### config.mk
export PLATFORM = asap7
export DESIGN_NAME = ssd_mux_n
export DESIGN_NICKNAME = d
export VERILOG_FILES = /design/src/rtl/ssd_pkg.sv /design/src/rtl/ssd_decoder.sv /design/src/rtl/ssd_mux_n.sv
export SDC_FILE = /design/constraint.sdc
export NUM_CORES = 1
export LEC_CHECK = 0
export ABC_AREA = 1
export BUFFER_PORTS_ARGS = -buffer_cell BUFx4_ASAP7_75t_R
export CAP_MARGIN = 20
export CELL_PAD_IN_SITES_DETAIL_PLACEMENT = 1
export CELL_PAD_IN_SITES_GLOBAL_PLACEMENT = 1
export CORE_MARGIN = 1
export CORE_UTILIZATION = 24
export CORNER = BC
export DETAILED_ROUTE_END_ITERATION = 8
export GPL_TIMING_DRIVEN = 1
export PLACE_DENSITY_LB_ADDON = 0.08
export SLEW_MARGIN = 25
export SYNTH_ARGS = -nofsm -noshare
export SYNTH_HDL_FRONTEND = slang
export SYNTH_SLANG_ARGS = --single-unit
### constraint.sdc
# times in ps, capacitances in fF
create_clock -name clk -period 540 [get_ports clk]
set_input_delay 108 -clock clk [delete_from_list [all_inputs] [get_ports clk]]
set_output_delay 108 -clock clk [all_outputs]
set_load 0.5 [all_outputs]
### src/rtl/ssd_pkg.sv
// rtl/ssd_pkg.sv - shared constants and helpers for the multiplexed seven-segment controller
// Contents:
//   SEG_OFF       all cathodes released (active-low), DP included
//   hex_to_seg    hex nibble -> active-low segments {CG..CA}
//   digit_cycles  clock cycles spent on each digit slot
package ssd_pkg;

    localparam logic [7:0] SEG_OFF = 8'hFF;

    function automatic logic [6:0] hex_to_seg(input logic [3:0] nibble);
        logic [6:0] seg;
        case (nibble)
            4'h0:    seg = 7'b1000000;
            4'h1:    seg = 7'b1111001;
            4'h2:    seg = 7'b0100100;
            4'h3:    seg = 7'b0110000;
            4'h4:    seg = 7'b0011001;
            4'h5:    seg = 7'b0010010;
            4'h6:    seg = 7'b0000010;
            4'h7:    seg = 7'b1111000;
            4'h8:    seg = 7'b0000000;
            4'h9:    seg = 7'b0010000;
            4'hA:    seg = 7'b0001000;
            4'hB:    seg = 7'b0000011;
            4'hC:    seg = 7'b1000110;
            4'hD:    seg = 7'b0100001;
            4'hE:    seg = 7'b0000110;
            default: seg = 7'b0001110;
        endcase
        return seg;
    endfunction

    // Integer division: the frame period may come out slightly faster than
    // the nominal refresh rate when the ratio is not exact.
    function automatic int digit_cycles(input int clk_hz, input int refresh_hz, input int digits);
        return clk_hz / (refresh_hz * digits);
    endfunction

endpackage

### src/rtl/ssd_decoder.sv
// rtl/ssd_decoder.sv - combinational hex nibble to active-low seven-segment pattern
// Ports:
//   nibble  in   4  hex value to show
//   dp      in   1  1 = decimal point lit
//   dark    in   1  1 = all digit segments off (DP still follows dp)
//   seg     out  8  active-low cathodes, [6:0]=CG..CA, [7]=DP
module ssd_decoder
    import ssd_pkg::*;
(
    input  logic [3:0] nibble,
    input  logic       dp,
    input  logic       dark,
    output logic [7:0] seg
);

    always_comb begin
        seg[7]   = ~dp;
        seg[6:0] = dark ? 7'h7F : hex_to_seg(nibble);
    end

endmodule

### src/rtl/ssd_mux_n.sv
// rtl/ssd_mux_n.sv - N-digit multiplexed seven-segment controller with shadow load, LZ suppression and PWM
// Ports:
//   clk          in   1              system clock
//   rst_n        in   1              asynchronous active-low reset
//   data_in      in   4*NUM_DIGITS   nibble i drives digit i (digit 0 = rightmost)
//   load         in   1              strobe capturing data_in, blank, dp_in into pending
//   blank        in   NUM_DIGITS     1 = digit dark
//   dp_in        in   NUM_DIGITS     1 = decimal point lit
//   lz_en        in   1              leading-zero suppression enable
//   brightness   in   BRIGHT_BITS    PWM duty level, sampled at frame boundary
//   anode        out  NUM_DIGITS     active-low digit enables
//   segment      out  8              active-low cathodes, [7]=DP
//   frame_start  out  1              pulse in the first cycle digit 0 is driven
module ssd_mux_n
    import ssd_pkg::*;
#(
    parameter int CLK_FREQUENCY = 100_000_000,
    parameter int REFRESH_RATE  = 200,
    parameter int NUM_DIGITS    = 8,
    parameter int BRIGHT_BITS   = 4
) (
    input  logic                      clk,
    input  logic                      rst_n,
    input  logic [4*NUM_DIGITS-1:0]   data_in,
    input  logic                      load,
    input  logic [NUM_DIGITS-1:0]     blank,
    input  logic [NUM_DIGITS-1:0]     dp_in,
    input  logic                      lz_en,
    input  logic [BRIGHT_BITS-1:0]    brightness,
    output logic [NUM_DIGITS-1:0]     anode,
    output logic [7:0]                segment,
    output logic                      frame_start
);

    localparam int DC = digit_cycles(CLK_FREQUENCY, REFRESH_RATE, NUM_DIGITS);
    localparam int SW = (DC > 1) ? $clog2(DC) : 1;
    localparam int IW = (NUM_DIGITS > 1) ? $clog2(NUM_DIGITS) : 1;

    logic [SW-1:0]            slot_q, slot_d;
    logic [IW-1:0]            idx_q, idx_d;
    logic [BRIGHT_BITS-1:0]   pwm_q, pwm_d;

    logic [4*NUM_DIGITS-1:0]  pend_data_q, pend_data_d;
    logic [NUM_DIGITS-1:0]    pend_blank_q, pend_blank_d;
    logic [NUM_DIGITS-1:0]    pend_dp_q, pend_dp_d;
    logic [4*NUM_DIGITS-1:0]  act_data_q, act_data_d;
    logic [NUM_DIGITS-1:0]    act_blank_q, act_blank_d;
    logic [NUM_DIGITS-1:0]    act_dp_q, act_dp_d;
    logic [BRIGHT_BITS-1:0]   bright_q, bright_d;

    logic [NUM_DIGITS-1:0]    anode_q, anode_d;
    logic [7:0]               segment_q, segment_d;
    logic                     frame_start_q, frame_start_d;

    logic                     slot_wrap;
    logic                     boundary;
    logic [NUM_DIGITS-1:0]    lz_mask;
    logic [3:0]               cur_nib;
    logic                     cur_dp;
    logic                     cur_supp;
    logic                     digit_on;
    logic [7:0]               dec_seg;

    // Scan counters. The boundary is the last cycle of the last digit slot;
    // the active copy happens on that edge so the whole next frame sees one
    // consistent snapshot.
    always_comb begin
        slot_wrap = (slot_q == SW'(DC - 1));
        boundary  = slot_wrap && (idx_q == IW'(NUM_DIGITS - 1));

        slot_d = slot_wrap ? '0 : slot_q + 1'b1;
        idx_d  = idx_q;
        if (slot_wrap) begin
            idx_d = (idx_q == IW'(NUM_DIGITS - 1)) ? '0 : idx_q + 1'b1;
        end
        pwm_d = pwm_q + 1'b1;
    end

    // Pending takes every load (last wins); a load on the boundary edge only
    // reaches pending because active copies the pre-edge pending value.
    always_comb begin
        pend_data_d  = load ? data_in : pend_data_q;
        pend_blank_d = load ? blank   : pend_blank_q;
        pend_dp_d    = load ? dp_in   : pend_dp_q;

        act_data_d   = boundary ? pend_data_q  : act_data_q;
        act_blank_d  = boundary ? pend_blank_q : act_blank_q;
        act_dp_d     = boundary ? pend_dp_q    : act_dp_q;
        bright_d     = boundary ? brightness   : bright_q;
    end

    // A digit is suppressed when it and every more-significant nibble are zero.
    always_comb begin
        logic run;
        run     = 1'b1;
        lz_mask = '0;
        for (int i = NUM_DIGITS - 1; i >= 0; i--) begin
            run        = run & (act_data_q[4*i +: 4] == 4'h0);
            lz_mask[i] = lz_en & run;
        end
        lz_mask[0] = 1'b0;
    end

    always_comb begin
        cur_nib  = act_data_q[{idx_q, 2'b00} +: 4];
        cur_dp   = act_dp_q[idx_q];
        cur_supp = lz_mask[idx_q];
    end

    ssd_decoder u_decoder (
        .nibble (cur_nib),
        .dp     (cur_dp),
        .dark   (cur_supp),
        .seg    (dec_seg)
    );

    // The anode stays high when nothing on the digit would light (blanked, or
    // suppressed without DP) and during the PWM-off phase; segments are
    // released whenever the anode is.
    always_comb begin
        digit_on      = !act_blank_q[idx_q] && !(cur_supp && !cur_dp) && (pwm_q < bright_q);
        anode_d       = digit_on ? ~(NUM_DIGITS'(1) << idx_q) : '1;
        segment_d     = digit_on ? dec_seg : SEG_OFF;
        frame_start_d = (slot_q == '0) && (idx_q == '0);
    end

    always_ff @(posedge clk or negedge rst_n) begin
        if (!rst_n) begin
            slot_q        <= '0;
            idx_q         <= '0;
            pwm_q         <= '0;
            pend_data_q   <= '0;
            pend_blank_q  <= '0;
            pend_dp_q     <= '0;
            act_data_q    <= '0;
            act_blank_q   <= '0;
            act_dp_q      <= '0;
            bright_q      <= '0;
            anode_q       <= '1;
            segment_q     <= SEG_OFF;
            frame_start_q <= 1'b0;
        end else begin
            slot_q        <= slot_d;
            idx_q         <= idx_d;
            pwm_q         <= pwm_d;
            pend_data_q   <= pend_data_d;
            pend_blank_q  <= pend_blank_d;
            pend_dp_q     <= pend_dp_d;
            act_data_q    <= act_data_d;
            act_blank_q   <= act_blank_d;
            act_dp_q      <= act_dp_d;
            bright_q      <= bright_d;
            anode_q       <= anode_d;
            segment_q     <= segment_d;
            frame_start_q <= frame_start_d;
        end
    end

    assign anode       = anode_q;
    assign segment     = segment_q;
    assign frame_start = frame_start_q;

endmodule

==> impl_metrics.ini <==
[run_status]
outcome = finished clean

[cells_and_area]
seq_area_sq_um = 53.1
multi_input_area_sq_um = 48.1
fill_cells = 2313
fin_nets = 982
areaGrowthSynthToFinish_pct = 21.6
layout-drive-gt1-share = 0.188
insertedDiodeCount = 0

[sta]
hold_violations = 0
slew_viol_final = 0
worst_clock_skew_ps = 7.95
fin_setup_tns_ps = 0
tightest_slew_ps = 175
fmax_ghz = 2.95
slew_headroom = 0.453
final.period_utilization = 0.627
min_period_ps = 339
rsz0062_at_grt = no
setup_viol = 0

[pwr]
swShare = 0.248
p_per_area_nw_per_um2 = 6790
combPwrFrac = 0.064
vdd_drop_max_mv = 2.73
power_switching_uw = 224
total_power_uw = 902
share_seq_of_total_power = 0.318
clkPwrFrac = 0.617
p_int_uw = 678
cellLeakagePower_uw = 0.0684

[route]
vias_per_cell = 6.09
dr.first_iter.drc_count = 154
route.antenna.remaining_nets = 0
route.m3.wl_microns = 1120
avgRoutedWirePerCell_microns = 2.21
dr_wl_m4_microns = 108
wl_m2_microns = 1120
drc = 0
first_pass_iters = 3
vias = 6668
drt_wl_total_microns = 2420

[worst_setup_path]
cp_cell_sequence = BUFx3 > INVx2 > NAND2x1 > NOR2x1 > INVx2 > BUFx3 > OAI21x1 > OAI21x1
crit_path_max_fanout = 30
rrSetupSlack_ps = 201
crit_slowest_cell = INVx2
worst-r2r-cell-count = 8
critPathMaxStageDelay_ps = 69
cp.arrival_ps = 381
endpoint_kind = flop
path_delay_family = buffers and inverters
reg2reg_from = idx_q[2]
required_ps = 583
critPathLaunchType = flop
rr_endpoint = act_data_q[19]
crit_buf_inv = 4
worstSetupPathType = flop to flop

[floorplan]
dieArea_sq_um = 545
rows = 78
coreArea_sq_um = 448
ios = 73
die_y_microns = 23.3
fp.dieW_microns = 23.3
start_util = 0.244

[run]
drv_cap = 0

[global_routing]
grt_pass1_wl_microns = 3780
track_usage = 0.0585
grt-ovfl-total = 0
grt_pass1_vias = 6498
grt_max_degree = 97

[clock_tree]
cts_buffers = 17
cts_buffer_depth = 2
postCtsHoldBufs = 0
cts_root_buf = BUFx8
clkTransAtPathRegs_ps = 10
post-cts-setup-buffers = 0
postCtsResizedCells = 0
clock-sinks = 140
clock_latency_ps = 63
htreeDepth = 4
cts_tree = done

[worst_hold_path]
hold_depth = 1
hp-class = flop to flop
whs_endpoint = act_data_q[11]
min_from = pend_data_q[11]

[logic_synthesis]
synth_cell_types = 34
post-synth-top-area-cell = DFFASRHQNx1
yosys_warnings = 1
syn_area_sq_um = 109
netlist_instances = 722
synth_flop_cell = DFFASRHQNx1
synth-seq-area-share = 0.486
synthTopCellsByArea = DFFASRHQNx1 49%, OAI21x1 14%, NOR2x1 7.4%
synth-seq-cells = 140
syn_area_per_cell_sq_um = 0.151
synth_top_area_frac = 0.486
async_flop_share = 1.00

[placement]
port_buffers = 72
place.gp.congestion = 0.525
dpl.hpwl_microns = 1700
-- worst max path at each step --
stage               from  slack [ps]             end  cells past startpoint
2_1_floorplan   idx_q[1]         317      segment[2]                     10
3_3_place_gp   slot_q[0]         198  act_data_q[10]                      8
3_5_place_dp   slot_q[0]         202  act_data_q[10]                      8
4_1_cts        slot_q[0]         197   act_data_q[2]                      8
5_1_grt         idx_q[2]         183     act_dp_q[7]                      8
6_report        idx_q[2]         201  act_data_q[19]                      8
-- cell families after synthesis --
kind of cell / count (synthesis) / share of synthesized area
buf+inv: 138 / 0.0737
xor+xnor: 12 / 0.0176
other cells: 1 / 0.000400
flops: 140 / 0.486
simple gates: 204 / 0.193
compound gates: 227 / 0.230
-- cell type report --
| cell class | instances | share of cell area |
|---|---|---|
| sequential | 140 | 0.399 |
| multi-input combinational | 443 | 0.362 |
| timing repair buffer | 82 | 0.0671 |
| clock buffer | 29 | 0.0544 |
| tie | 140 | 0.0461 |
| inverter | 102 | 0.0349 |
| tap | 156 | 0.0342 |
| clock inverter | 3 | 0.00165 |
-- metal layers --
layer / track usage / part of all wire / up-vias
M3: 0.104 / 0.46 / 156
M2: 0.143 / 0.46 / 3878
M5: 0.0181 / 0.030 / 0
M6: 0 / 0 / 0
M1: - / - / 2579
M4: 0.0250 / 0.045 / 55
M7: 0 / 0 / -
-- metrics by stage --
stage	cells	hold WS (ps)	area [sq um]	worst slack [ps]	util
2_1_floorplan	861	37.0	115	317	-
6_report	1095	35.2	133	201	0.297
5_1_grt	1095	35.2	133	183	0.297
3_5_place_dp	1061	38.9	125	202	0.279
4_1_cts	1093	33.2	132	197	0.295
3_3_place_gp	1060	39.1	125	198	0.278
-- cells in the final DEF (no fill, tap or decap), types with 7 or more instances in the layout --
cell / n
AOI21x1: 22
BUFx16f: 18
TIEHIx1: 140
AO21x1: 54
OA21x2: 7
NOR2x2: 7
NOR2x1: 92
AND2x2: 8
AOI22x1: 8
NAND2x1: 54
INVx1: 93
DFFASRHQNx1: 140
XOR2x2: 10
INVx2: 7
OAI21x1: 131
NAND3x2: 8
BUFx4: 72
NAND2x2: 10
AND3x1: 9
-- power by group through the flow --
stage | Combinational [uW] | Clock (uW) | Sequential, uW
3_3_place_gp | 57.3 | 0 | 293
6_report | 58.1 | 557 | 287
5_1_grt | 62.3 | 586 | 288
4_1_cts | 57.6 | 570 | 288
2_1_floorplan | 32.4 | 0 | 290
3_5_place_dp | 57.4 | 0 | 293
-- cells in the mapped netlist, types with 2 or more instances --
| library cell | n |
|---|---|
| AND2x2 | 8 |
| AND3x1 | 9 |
| AND4x1 | 5 |
| AO21x1 | 54 |
| AO22x1 | 4 |
| AOI21x1 | 22 |
| AOI22x1 | 8 |
| BUFx12f | 2 |
| BUFx2 | 19 |
| BUFx3 | 11 |
| BUFx6f | 3 |
| DFFASRHQNx1 | 140 |
| INVx1 | 93 |
| INVx2 | 7 |
| NAND2x1 | 55 |
| NAND2x2 | 9 |
| NAND3x1 | 5 |
| NAND3x2 | 8 |
| NOR2x1 | 92 |
| NOR2x2 | 7 |
| OA21x2 | 7 |
| OAI21x1 | 131 |
| OR4x1 | 2 |
| XNOR2x2 | 2 |
| XOR2x2 | 10 |
-- registers in the layout, indices dropped and copies added (netlist names) --
signal,flops
act_blank_q,8
act_data_q,32
act_dp_q,8
anode,8
bright_q,4
frame_start,1
idx_q,3
pend_blank_q,8
pend_data_q,32
pend_dp_q,8
pwm_q,4
segment,8
slot_q,16
Note: power is estimated with default switching activity, not from simulation.
